`src/rtl/uart_pkg.sv`:
```
// Shared types and helpers for the UART receive path.
package uart_pkg;

    typedef enum logic [1:0] {
        PAR_NONE = 2'b00,
        PAR_EVEN = 2'b01,
        PAR_ODD  = 2'b10
    } parity_e;

    typedef enum logic [2:0] {
        ST_IDLE,
        ST_START,
        ST_DATA,
        ST_PARITY,
        ST_STOP,
        ST_WAIT_HIGH
    } rx_state_e;

    localparam int MAX_DATA_W = 9;

    // Returns the parity bit a correct transmitter would send for this data.
    function automatic logic parity_calc(input logic [MAX_DATA_W-1:0] data, input parity_e mode);
        case (mode)
            PAR_EVEN: return ^data;
            PAR_ODD:  return ~^data;
            default:  return 1'b0;
        endcase
    endfunction

endpackage

```
`src/rtl/uart_sync_fifo.sv`:
```
// Synchronous FIFO; a push into a full FIFO is accepted only when a pop happens in the same cycle.
module uart_sync_fifo #(
    parameter int WIDTH = 10,
    parameter int DEPTH = 8
) (
    input  logic             clk,
    input  logic             reset,
    input  logic             push,
    input  logic             pop,
    input  logic [WIDTH-1:0] din,
    output logic [WIDTH-1:0] dout,
    output logic             full,
    output logic             empty
);
    localparam int AW = $clog2(DEPTH);

    logic [WIDTH-1:0] mem [DEPTH];
    logic [AW-1:0]    wr_ptr, rd_ptr;
    logic [AW:0]      count;
    logic             do_push, do_pop;

    assign empty   = (count == '0);
    assign full    = (count == (AW+1)'(DEPTH));
    assign do_pop  = pop && !empty;
    assign do_push = push && (!full || do_pop);
    assign dout    = empty ? '0 : mem[rd_ptr];

    always_ff @(posedge clk) begin
        if (do_push) mem[wr_ptr] <= din;
    end

    always_ff @(posedge clk) begin
        if (reset) begin
            wr_ptr <= '0;
            rd_ptr <= '0;
            count  <= '0;
        end else begin
            if (do_push) wr_ptr <= wr_ptr + 1'b1;
            if (do_pop)  rd_ptr <= rd_ptr + 1'b1;
            if (do_push && !do_pop)      count <= count + 1'b1;
            else if (do_pop && !do_push) count <= count - 1'b1;
        end
    end

endmodule

```
`src/rtl/uart_rx_fifo.sv`:
```
// Oversampled UART receiver with per-frame error flags, receive FIFO and saturating error counter.
//   state        | meaning
//   ST_IDLE      | line idle, waiting for a low sample on a tick
//   ST_START     | half a bit in, confirm start bit (high = glitch)
//   ST_DATA      | sample DATA_W bits mid-bit, LSB first
//   ST_PARITY    | sample and check parity bit
//   ST_STOP      | sample 1 or 2 stop bits, push frame
//   ST_WAIT_HIGH | after framing error, hold off until line returns high
module uart_rx_fifo
    import uart_pkg::*;
#(
    parameter int DATA_W     = 8,
    parameter int OVERSAMPLE = 16,
    parameter int FIFO_DEPTH = 8,
    parameter int ERR_W      = 16
) (
    input  logic              clk,
    input  logic              reset,
    input  logic              b_tick,
    input  logic              rx_in,
    input  logic [1:0]        cfg_parity,
    input  logic              cfg_stop2,
    output logic [DATA_W-1:0] rd_data,
    output logic              rd_perr,
    output logic              rd_ferr,
    output logic              rd_valid,
    input  logic              rd_ready,
    output logic              overrun,
    output logic [ERR_W-1:0]  err_count,
    input  logic              err_clr
);
    localparam int TW = $clog2(OVERSAMPLE);
    localparam int BW = $clog2(DATA_W);
    localparam logic [TW-1:0] FULL_BIT = TW'(OVERSAMPLE - 1);
    localparam logic [TW-1:0] HALF_BIT = TW'(OVERSAMPLE / 2 - 1);

    logic              sync1, sync2;
    rx_state_e         state;
    logic [TW-1:0]     tick_cnt;
    logic [BW-1:0]     bit_cnt;
    logic [DATA_W-1:0] shreg;
    parity_e           par_q;
    logic              stop2_q, stop_second, perr_q;
    logic              sample, last_stop, push, push_ferr;
    logic              fifo_full, fifo_empty, drop, err_evt;

    assign sample    = b_tick && (tick_cnt == '0);
    assign last_stop = !stop2_q || stop_second;
    assign push_ferr = !sync2;
    assign push      = (state == ST_STOP) && sample && (push_ferr || last_stop);

    always_ff @(posedge clk) begin
        if (reset) begin
            sync1 <= 1'b1;
            sync2 <= 1'b1;
        end else begin
            sync1 <= rx_in;
            sync2 <= sync1;
        end
    end

    always_ff @(posedge clk) begin
        if (reset) begin
            state       <= ST_IDLE;
            tick_cnt    <= '0;
            bit_cnt     <= '0;
            shreg       <= '0;
            par_q       <= PAR_NONE;
            stop2_q     <= 1'b0;
            stop_second <= 1'b0;
            perr_q      <= 1'b0;
        end else begin
            // Down-counter runs on every tick; states reload it at each sample point.
            if (b_tick && tick_cnt != '0) tick_cnt <= tick_cnt - 1'b1;
            case (state)
                ST_IDLE: if (b_tick && !sync2) begin
                    state    <= ST_START;
                    tick_cnt <= HALF_BIT;
                    par_q    <= (cfg_parity == 2'b11) ? PAR_NONE : parity_e'(cfg_parity);
                    stop2_q  <= cfg_stop2;
                    perr_q   <= 1'b0;
                end
                ST_START: if (sample) begin
                    if (sync2) state <= ST_IDLE;
                    else begin
                        state    <= ST_DATA;
                        tick_cnt <= FULL_BIT;
                        bit_cnt  <= '0;
                    end
                end
                ST_DATA: if (sample) begin
                    shreg    <= {sync2, shreg[DATA_W-1:1]};
                    tick_cnt <= FULL_BIT;
                    if (bit_cnt == BW'(DATA_W - 1)) begin
                        bit_cnt     <= '0;
                        stop_second <= 1'b0;
                        state       <= (par_q == PAR_NONE) ? ST_STOP : ST_PARITY;
                    end else begin
                        bit_cnt <= bit_cnt + 1'b1;
                    end
                end
                ST_PARITY: if (sample) begin
                    perr_q   <= sync2 != parity_calc(MAX_DATA_W'(shreg), par_q);
                    tick_cnt <= FULL_BIT;
                    state    <= ST_STOP;
                end
                ST_STOP: if (sample) begin
                    if (!sync2)        state <= ST_WAIT_HIGH;
                    else if (last_stop) state <= ST_IDLE;
                    else begin
                        stop_second <= 1'b1;
                        tick_cnt    <= FULL_BIT;
                    end
                end
                ST_WAIT_HIGH: if (sync2) state <= ST_IDLE;
                default: state <= ST_IDLE;
            endcase
        end
    end

    uart_sync_fifo #(.WIDTH(DATA_W + 2), .DEPTH(FIFO_DEPTH)) u_fifo (
        .clk   (clk),
        .reset (reset),
        .push  (push),
        .pop   (rd_ready),
        .din   ({shreg, perr_q, push_ferr}),
        .dout  ({rd_data, rd_perr, rd_ferr}),
        .full  (fifo_full),
        .empty (fifo_empty)
    );

    assign rd_valid = !fifo_empty;
    // A full FIFO implies non-empty, so a same-cycle pop frees a slot.
    assign drop     = push && fifo_full && !rd_ready;
    assign err_evt  = drop || (push && !drop && (perr_q || push_ferr));

    always_ff @(posedge clk) begin
        if (reset) begin
            overrun   <= 1'b0;
            err_count <= '0;
        end else begin
            overrun <= drop;
            if (err_clr)                       err_count <= err_evt ? ERR_W'(1) : '0;
            else if (err_evt && !(&err_count)) err_count <= err_count + ERR_W'(1);
        end
    end

endmodule
```
`config.mk`:
```
export PLATFORM = asap7
export DESIGN_NAME = uart_rx_fifo
export DESIGN_NICKNAME = d
export VERILOG_FILES = /design/src/rtl/uart_pkg.sv /design/src/rtl/uart_sync_fifo.sv /design/src/rtl/uart_rx_fifo.sv
export SDC_FILE = /design/constraint.sdc
export NUM_CORES = 1
export LEC_CHECK = 0
export BUFFER_PORTS_ARGS = -buffer_cell BUFx2_ASAP7_75t_R
export CORE_ASPECT_RATIO = 1.25
export CORE_MARGIN = 1.5
export CORE_UTILIZATION = 47
export CORNER = WC
export DETAILED_ROUTE_END_ITERATION = 6
export GPL_TIMING_DRIVEN = 0
export PLACE_DENSITY = 0.77
export RECOVER_POWER = 25
export SLEW_MARGIN = 15
export SYNTH_ARGS = -nofsm -noshare
export SYNTH_HDL_FRONTEND = slang
export SYNTH_SLANG_ARGS = --single-unit
```
`constraint.sdc`:
```
# times in ps, capacitances in fF
create_clock -name clk -period 1323 [get_ports clk]
set_input_delay 66.15 -clock clk [delete_from_list [all_inputs] [get_ports clk]]
set_output_delay 66.15 -clock clk [all_outputs]
set_load 10 [all_outputs]
```
# After elaboration in Yosys (flattened, before gate mapping)
# Memories as Yosys holds them, arrays and structs flattened. A register that Yosys moved wholly into a read port is not among the register bits.
# Index checks and enable logic that the tools add are counted.
totals:
  mem_bits_rw: 80
  regBits: 52
  out_inout_bits: 28
  input_bits: 9
  memories: 1
  elab_cells: 143
mem_list:
  columns: ["memory", "words", "width", "rd", "rd_ports_with_merged_regs", "wr", "line_no", "source"]
  rows:
  - ["u_fifo.mem", 8, 10, 1, 1, 1, "uart_sync_fifo.sv:17", "logic [WIDTH-1:0] mem [DEPTH];"]
classes:
  muxes: 50
  n_reduce_logical: 48
  eq_ne: 22
  addsub: 7
ops:
  columns: ["operator", "n"]
  rows:
  - ["$mux 3", 16]
  - ["$mux 4", 10]
  - ["$mux 16", 2]
  - ["$ne 2x2->1 const B", 10]
  - ["$pmux 3 s6", 1]
  - ["$add 16x1->16 const B", 1]
  - ["$pmux 4 s4", 1]
  - ["$reduce_and 16->1", 1]
  - ["$logic_and 1x1->1", 14]
  - ["$mux 1", 13]
  - ["$mux 10", 1]
  - ["$reduce_bool 2->1", 5]
  - ["$add 3x1->3 const B", 3]
  - ["$eq 3x3->1 const B", 3]
  - ["$logic_not 1->1", 9]
  - ["$reduce_xnor 9->1", 1]
  - ["$reduce_xor 9->1", 1]
  - ["$logic_not 4->1", 2]
  - ["$reduce_and 8->1", 1]
  - ["$sub 4x1->4 const B", 2]
  - ["$eq 3x2->1 const B", 2]
  - ["$pmux 1 s2", 3]
  - ["$pmux 3 s2", 1]
  - ["$reduce_and 6->1", 1]
  - ["16 further kinds", 23]

# Depth between registers and ports, before layout
# Gate-level depths: netlist of run 1.
logic_depth:
  depth_word: 13
  mapped_depth: 9
  ltp_nobuf: 8

# Modules after synthesis
# From an unflattened synthesis of run 1, not the netlist that was laid out.
unflattened:
  cells_unflattened: 827
  hier_area_um2: 99.960
by_module_without_submodules:
  columns: ["module", "instances", "area_each_um2", "cells_per_inst"]
  rows:
  - ["uart_sync_fifo", 1, 66.339, 549]
  - ["uart_rx_fifo", 1, 33.621, 278]

# Worst setup path before layout of run 1
# No wires, ideal clock.
synth_timing:
  path_kind: "register to register"
  startpoint: "register err_count[0]"
  endpoint: "register err_count[4]"
  t_arrival_ps: 520.5
  setup_time_ps: 7.9
  synth_period_minus_slack_ps: 528.4
  path_slack_ps: 794.6
  path_stages_with_launch: 9
  path_cell_list: "DFFHQNx1 OR5x1 OR5x1 OR4x1 BUFx6f AND5x1 AO21x1 OA211x2 BUFx6f"
synth_via:
  elab_chain_len: 4
  elab_cells_between_ends: 7
  cone_classes: "add/sub: 1; mux: 2; reduce/logical: 4"
synth_rtl:
  columns: ["item", "line_no", "source"]
  rows:
  - ["start, declared", "uart_rx_fifo.sv:29", "output logic [ERR_W-1:0] err_count,"]
  - ["start signal, assigned", "uart_rx_fifo.sv:143", "if (err_clr) err_count <= err_evt ? ERR_W'(1) : '0;"]
  - ["start signal, assigned", "uart_rx_fifo.sv:144", "else if (err_evt && !(&err_count)) err_count <= err_count + ERR_W'(1);"]
  - ["branches (longest 4 deep; another with $add 16x1->16)", null, null]
# Several ways; the timed one is not identified. The select of a mux whose other input is x is not followed.
# A chain may end at the register's enable or synchronous reset.

==> metrics.txt, run 1 <==
wire per inst 1.93 microns; Main synth FF type DFFHQNx1; Worst setup SP type flip-flop; r2r setup slk 762 ps; Post-Synthesis Cells 805; CP top delay family buffers and inverters; critical path class flip-flop to output pin; row count 59; area fraction of the dominant cell type after synthesis 39.8%; Antenna diodes 0; CTS tree done; pwr dens 3040 nW/um^2; First-pass DRT Iterations 5; Final Slew Violations 0; hold_ws 4.35 ps; switching share of power 32.2%; Starting Density 47.9%; Switch Pwr 108 uW; Net Count, Synth 815; crit-path cells BUFx2 > BUFx2 > NAND2x1 > OA211x2 > OR3x1 > OA211x2 > BUFx2 > BUFx2; combinational power share 36.3%; I/O Buffers 36; io pins 37; Clk pwr share 28.5%; clk slew on worst S/H paths 22 ps; Synth-to-Final Area Change 11.7%; Slew @ Worst Pin 125 ps; Vias 6905; Final HPWL DP 1420 microns; Synth area leader DFFHQNx1; cell mode on critical path BUFx2; Vias per Instance 6.95; clock skew 7.79 ps; Resized Gates After CTS 0; post-synthesis cell type count 29; compound-gate portion of the synthesized area 22.5%; core area 206 sq um; min Tclk post-route 647 ps; Worst setup EP type output pin; xor and xnor area share after synthesis 2.76%; Worst path depth 8; Max Cap Viol 0; largest net degree at the start of global routing 17; clock tree buffer depth 2; DRC violations left 0; top post-synthesis cells by area DFFHQNx1, NAND2x1, OA21x2; worst r2r path cells 8; full die area 307 sq um; clock sinks 135; Fmax achieved 1550 MHz; worst hold path type input pin to flip-flop; largest family of logic cells by synthesized area simple AND/OR/NAND/NOR gates; die height 19.2 microns; NumNets Final 874; Post-Route WL 1920 microns; M2 WL 741 microns; worst skew pair latency 123 ps; RSZ-0062 raised after global routing no; Crit path required time 1257 ps; Buf/Inv on CP 4; Routed Antenna Nets 0; worst setup path endpoint rd_data[5]; fin crit share 48.9%; RD Place Congestion 0.550; TritonCTS buffer count 17; Adder-Cell Fraction of Synth Area 0.339%; Highest Signal Layer M5; Ys Warns 1; crit path DAT 580 ps; sequential power share 35.1%; first-pass GRT wire length 3030 microns; Simple-Gate Fraction of Synth Area 24.8%; Slew HR 60.8%; Setup TNS 0 ps; register bit count reported by yosys 135; CTS H-tree lvls 4; crit-path max FO 10; initial drt markers 143; vias in the first global route 6185; share of layout cells above drive strength 1 38.7%; M4 WL 133 microns; worst hold path depth 3; register area share after synthesis 39.8%; Final Hold Vio Count 0; Synth Area per Inst 0.123 sq um; Slowest-stage cell, CP DFFHQNx1; ys async rst share 0%; Die X 16.0 microns; R2R Path End err_count[4]; Internal 226 uW; Max VDD drop 1.00 mV; # setup viols final 0; grt ovf 0; postcts setup bufs 0; outcome complete, no violations; gr usage total 7.60%; origin of the critical flop-to-flop path err_count[0]; fill cell count 1099; Post-Syn Area 98.9 sq um; Largest stage delay, worst path 73 ps; Root Driver BUFx4; static leakage 1.55 uW; routed wl M3 987 microns
## metal layers
metal | vias to the layer above | GRT usage [%]
M6 | 0 | 0
M3 | 340 | 16.3
M2 | 3714 | 16.1
M1 | 2789 | -
M5 | 0 | 2.48
M4 | 62 | 1.87
M7 | - | 0
## flip-flops by register name (all words and copies together) (netlist names), 2 cells and up, named ones only
| name | cells |
|---|---|
| bit_cnt | 3 |
| err_count | 16 |
| par_q | 2 |
| shreg | 8 |
| state | 3 |
| tick_cnt | 4 |
| u_fifo.count | 4 |
| u_fifo.mem | 80 |
| u_fifo.rd_ptr | 3 |
| u_fifo.wr_ptr | 3 |
## worst register-to-register path: stages (launching register included)
cell      delay (ps)
DFFHQNx1         110
OR5x1             91
OR5x1             92
OR4x1             67
BUFx6f            36
AND5x1            44
AO21x1            31
OA211x2           54
BUFx6f            27
## placed cells by master (no fill, tap or decap)
cell type	n
OR2x2	7
AOI21x1	14
OAI21x1	4
BUFx4	1
AND2x2	24
AND3x1	26
AO211x2	1
OA211x2	62
BUFx10	18
INVx5	2
OR3x1	41
AND4x2	4
NAND3x1	2
AO21x1	45
BUFx4f	4
BUFx6f	2
BUFx24	1
AOI211x1	1
DFFHQNx1	135
FAx1	1
XNOR2x2	15
NAND2x1	115
NOR2x1	27
AO32x1	2
MAJx2	1
AO221x1	1
OR4x1	7
XOR2x2	2
INVx3	2
OA21x2	80
BUFx2	113
AND5x1	4
OR5x1	4
AND4x1	11
INVx1	96
## through the flow
stage               instances  worst slack [ps]  util (%)  total power [uW]  instance area (sq um)
floorplan                 805               795         -               226                   98.9
global placement          959               775      50.8               242                    105
detailed placement        959               775      50.8               243                    105
CTS                       992               673      53.4               337                    110
global route              993               661      53.5               344                    110
finish                    993               676      53.5               335                    110
## area by class of cell
| type | instances | area (sq um) | area share, % |
|---|---|---|---|
| Timing Repair Buffer | 40 | 2.92 | 2.64 |
| Buffer | 73 | 5.47 | 4.95 |
| Clock buffer | 26 | 4.83 | 4.37 |
| Inverter | 96 | 4.20 | 3.80 |
| Clock inverter | 4 | 0.350 | 0.317 |
| Tap cell | 118 | 3.44 | 3.12 |
| Multi-Input combinational cell | 501 | 49.8 | 45.1 |
| Sequential cell | 135 | 39.4 | 35.7 |
## worst min-delay path by stage
stage                   from            to  slack (ps)
2_1_floorplan          sync1         sync2          67
3_3_place_gp           sync1         sync2          68
4_1_cts                rx_in         sync1         0.3
5_1_grt        cfg_parity[1]      par_q[0]           4
6_report               reset  err_count[1]           4
3_5_place_dp           sync1         sync2          68
## kinds of logic after synthesis
logic type	after synthesis
adder cells (fa/ha/maj)	2
AO/OA/AOI/OAI	210
flip-flops	135
AND/OR/NAND/NOR	272
XOR/XNOR	17
buffers and inverters	169
## power by group through the flow
stage,logic [uW],registers (uW),clock network [uW]
finish,122,118,95.7
global route,126,118,99.7
CTS,122,118,96.4
detailed placement,122,121,0
global placement,121,121,0
floorplan,106,120,0
## cells in the mapped netlist (4+ instances only)
cell type / count
DFFHQNx1: 135
NAND2x1: 115
INVx1: 96
OA21x2: 80
BUFx2: 71
OA211x2: 62
AO21x1: 45
OR3x1: 41
NOR2x1: 27
AND3x1: 26
AND2x2: 24
XNOR2x2: 15
AOI21x1: 14
AND4x1: 11
OR2x2: 7
OR4x1: 7
AND4x2: 4
AND5x1: 4
OAI21x1: 4
OR5x1: 4
## what timing repair did
| item | 4_1_cts | 5_1_grt |
|---|---|---|
| setup endpoints to repair | 0 | 0 |
| hold endpoints to repair | 3 | 1 |
| hold buffers | 3 | 1 |
Power figures use the tool's default switching activity.
==> run 2, diff against run 1 <==
- PLACE_DENSITY: 0.77 -> 0.79
- clock period: 1323 -> 554 ps (I/O delays scaled with it)
==> run 2 against run 1 <==
Effect of this change:
- register-to-register slack got worse by 750 ps
- via count rose by 1.2%
- cell count rose by 2.1%
- cell area rose by 2.9%
- flip-flop and latch count did not move
- first-iteration DRC count rose by 37%
- global-route usage barely moved
- clock power rose to 2.6 times the previous value
- wire length rose by 0.52%
- critical endpoint is now rd_data[0]
==> metrics.txt, run 2 (synthesis gave the netlist of run 1 again) <==
outcome complete, no violations; initial drt markers 196; Setup WS pre-CTS 2.17 ps; Fmax achieved 1830 MHz; dpl cells 959; row count 59; max reg flops 80; full die area 307 sq um; fin crit share 98.6%; # setup viols final 0; worst skew pair latency 123 ps; DRC violations left 0; Slew HR 58.0%; vias in the first global route 6330; Crit path required time 526 ps; Synth-to-Final Area Change 14.9%; Antenna diodes 0; TritonCTS buffer count 17; CTS H-tree lvls 4; wire per inst 1.90 microns; clk slew on worst S/H paths 22 ps; min Tclk post-route 546 ps; critical path class flip-flop to output pin; fill cell count 1104; RD Place Congestion 0.547; biggest regs u_fifo.mem x80, err_count x16, shreg x8; Die X 16.0 microns; core area 206 sq um; Max Cap Viol 0; Routed Antenna Nets 0; gr usage total 7.58%; Layout Cells excl Fill 1014; clock skew 7.87 ps; Vias 6986; crit-path max FO 8; Final Slew Violations 0; commonest non-fill, non-tap cell in the layout DFFHQNx1; Final WS setup 7.65 ps; CTS tree done; hold_ws 5.12 ps; Final HPWL DP 1420 microns; Post-Route WL 1930 microns; die height 19.2 microns; First-pass DRT Iterations 4; M4 WL 134 microns; most frequent cells in the layout DFFHQNx1, NAND2x1, BUFx2; RSZ-0062 raised after global routing yes; routed wl M3 1000 microns; Vias per Instance 6.89; clock sinks 135; largest net degree at the start of global routing 17; Slew @ Worst Pin 134 ps; M2 WL 740 microns; pwr dens 7520 nW/um^2; static leakage 1.63 uW; clock tree buffer depth 2; NumNets Final 893; io pins 37; Root Driver BUFx4; Worst setup SP type flip-flop; Starting Density 47.9%; Final Hold Vio Count 0; share of layout cells above drive strength 1 40.3%; Worst setup EP type output pin; I/O Buffers 36; first-pass GRT wire length 3020 microns; grt ovf 0; Reg with most FFs u_fifo.mem; crit path DAT 519 ps; Max VDD drop 2.83 mV; worst hold path type input pin to flip-flop
[run 2: cell types whose count changed in the layout (fill, tap and decap cells not counted)]
cell	delta
BUFx6f	+16
BUFx3	+5
BUFx2	-3
INVx3	+3
BUFx4f	-2
BUFx10	+1
BUFx24	+1
INVx1	-1
INVx2	+1
INVx5	-1
INVx6	+1
[run 2: path summary, 6_finish.rpt]
path	from	end	slack (ps)	cells after the start
worst max-delay path	flip-flop	rd_data[0]	8	8
worst min-delay path	err_clr	err_count[0]	5	4
worst max register to register	state[0]	u_fifo.mem[2][8]	9	9
worst min register to register	sync1	sync2	69	1
[run 2: through the flow]
step | total power (uW) | TNS [ps] | util, % | area [sq um]
finish | 854 | 0 | 55.0 | 114
CTS | 842 | 0 | 54.8 | 113
detailed placement | 578 | 0 | 50.8 | 105
global placement | 576 | 0 | 50.8 | 105
floorplan | 537 | 0 | - | 98.9
global route | 876 | -92.1 | 55.0 | 114
[run 2: cell type report]
| type | count | area [sq um] | area share (%) |
|---|---|---|---|
| clock buffers | 25 | 5.16 | 4.54 |
| repair buffers | 62 | 5.47 | 4.81 |
| inverters | 96 | 4.21 | 3.71 |
| clock inverters | 7 | 0.583 | 0.513 |
| multi-input cells | 501 | 49.8 | 43.9 |
| plain buffers | 70 | 5.54 | 4.88 |
| flip-flops and latches | 135 | 39.4 | 34.7 |
| well taps | 118 | 3.44 | 3.03 |
[run 2: where the power goes]
group          switching (uW)  internal (uW)  total [uW]
sequential               13.7            267         281
clock                    91.7            157         248
combinational             164            160         325
[run 2: repair_timing]
| action | in CTS | in global routing |
|---|---|---|
| gates resized for setup | 35 | 18 |
| gates cloned | 2 | 0 |
| hold buffers | 19 | 1 |
| endpoints found under the hold margin | 18 | 2 |
| setup buffers | 1 | 3 |
| setup endpoints to repair | 11 | 34 |
[run 2: worst max-delay path: stages, from the launching register on]
cell and delay, ps:
DFFHQNx1 81, BUFx6f 37, BUFx6f 32, NAND2x1 12
OA211x2 57, OR3x1 51, OA211x2 56, BUFx2 32
BUFx6f 34
[run 2: layer usage]
metal  global-route usage, %  share of wire, %  vias up
M7                         0                 0        -
M6                         0                 0        0
M5                      2.26               2.6        0
M4                      1.91               6.9       43
M3                      16.7                52      310
M2                      15.8                38     3804
M1                         -                 -     2829
==> run 3, diff against run 2 <==
- MAX_ROUTING_LAYER: default -> M5
==> run 3 against run 2 <==
Effect of this change:
- register-to-register slack is essentially flat
- worst hold slack gained 2.1 ps
- flip-flop and latch count stayed put
- non-clock buffer count rose by 1
- first-iteration DRC count decreased by 16%
- die area stayed put
- core utilization barely moved
- combinational power about the same
- via count down 0.87%
- wire length down 0.57%
==> metrics.txt, run 3 (synthesis gave the netlist of run 1 again) <==
clock tree buffer depth 2; Largest stage delay, worst path 81 ps; pwr dens 7510 nW/um^2; hold_ws 7.18 ps; first-pass GRT wire length 3020 microns; Buf/Inv on CP 4; crit-path cells BUFx6f > BUFx6f > NAND2x1 > OA211x2 > OR3x1 > OA211x2 > BUFx2 > BUFx6f; fin crit share 98.8%; commonest non-fill, non-tap cell in the layout DFFHQNx1; Root Driver BUFx4; crit-path max FO 8; Slew HR 58.6%; Routed Antenna Nets 0; NumNets Final 894; outcome complete, no violations; Reg with most FFs u_fifo.mem; cell mode on critical path BUFx6f; Slowest-stage cell, CP DFFHQNx1; Final Slew Violations 0; clk slew on worst S/H paths 22 ps; vias in the first global route 6311; static leakage 1.63 uW; share of layout cells above drive strength 1 40.4%; Post-Route WL 1920 microns; die height 19.2 microns; worst skew pair latency 124 ps; I/O Buffers 36; max reg flops 80; Vias 6925; Final Hold Vio Count 0; hold path endpoint tick_cnt[1]; largest net degree at the start of global routing 17; min-delay src b_tick; grt ovf 0; CP top delay family buffers and inverters; TritonCTS buffer count 17; worst hold path depth 5; Crit path required time 526 ps; DRC violations left 0; # setup viols final 0; min Tclk post-route 547 ps; R2R Path End u_fifo.mem[2][8]; CTS tree done; crit path DAT 520 ps; Max VDD drop 2.82 mV; Starting Density 47.9%; Fmax achieved 1830 MHz; Synth-to-Final Area Change 15.0%; Vias per Instance 6.82; core area 206 sq um; Final HPWL DP 1420 microns; critical path class flip-flop to output pin; dpl cells 959; row count 59; clock sinks 135; First-pass DRT Iterations 4; r2r setup slk 11 ps; CTS H-tree lvls 4; Layout Cells excl Fill 1015; Die X 16.0 microns; origin of the critical flop-to-flop path state[0]; Worst setup EP type output pin; biggest regs u_fifo.mem x80, err_count x16, shreg x8; Util after Layout 55.1%; cell area after layout 114 sq um; RD Place Congestion 0.599; Area after DPL 105 sq um; worst hold path type input pin to flip-flop; full die area 307 sq um; wire per inst 1.89 microns; Max Cap Viol 0; gr usage total 9.89%; Antenna diodes 0; most frequent cells in the layout DFFHQNx1, NAND2x1, BUFx2; Worst setup SP type flip-flop; clock skew 7.86 ps; io pins 37; worst r2r path cells 9; RSZ-0062 raised after global routing yes; initial drt markers 164; Slew @ Worst Pin 132 ps
run 3: cell count changes in the layout (fill, tap and decap cells not counted):
cell	before	now
BUFx2	110	111
run 3: worst max path at each step:
stage | start | to | slack (ps) | cells past startpoint
floorplan | err_count[0] | err_count[4] | 26 | 8
global placement | err_count[0] | err_count[4] | 6 | 8
detailed placement | state[0] | u_fifo.mem[1][8] | 2 | 9
CTS | u_fifo.count[3] | rd_perr | 0.2 | 6
global route | flip-flop | rd_data[3] | -11 | 8
finish | flip-flop | rd_data[3] | 7 | 8
run 3: worst min-delay path, stage by stage:
cell and delay, ps:
BUFx2 19, BUFx2 34, AO21x1 31, OA21x2 27, AOI21x1 12
run 3: what timing repair did:
action                     CTS  global route
gates resized for setup     36            17
setup buffers                1             3
hold endpoints to repair    18             4
hold buffers                19             2
setup endpoints to repair   11            34
gates cloned                 2             0
run 3: area by class of cell:
class / count / area (sq um)
flip-flops and latches: 135 / 39.4
repair buffers: 63 / 5.54
multi-input cells: 501 / 49.8
fillers: 1105 / 92.8
clock inverters: 7 / 0.583
plain buffers: 70 / 5.54
inverters: 96 / 4.21
well taps: 118 / 3.44
clock buffers: 25 / 5.16
run 3: metrics by stage:
step / total power [uW] / TNS, ps / setup slack (ps)
finish: 854 / 0 / 6.50
global route: 877 / -94.7 / -11.1
CTS: 843 / 0 / 0.230
detailed placement: 578 / 0 / 2.11
global placement: 576 / 0 / 6.48
floorplan: 537 / 0 / 25.6
run 3: report_power, final:
group / internal, uW / switching [uW] / leakage, uW
combinational: 160 / 164 / 1.14
sequential: 267 / 13.6 / 0.381
clock: 157 / 92.0 / 0.116
total: 583 / 269 / 1.63
run 3: routing by layer:
| layer | routed length, microns | up-vias | global-route usage [%] |
|---|---|---|---|
| M7 | 0 | - | - |
| M6 | 0 | 0 | - |
| M5 | 51 | 0 | 2.26 |
| M4 | 121 | 48 | 1.77 |
| M3 | 995 | 298 | 16.6 |
| M2 | 749 | 3748 | 16.0 |
| M1 | - | 2831 | - |
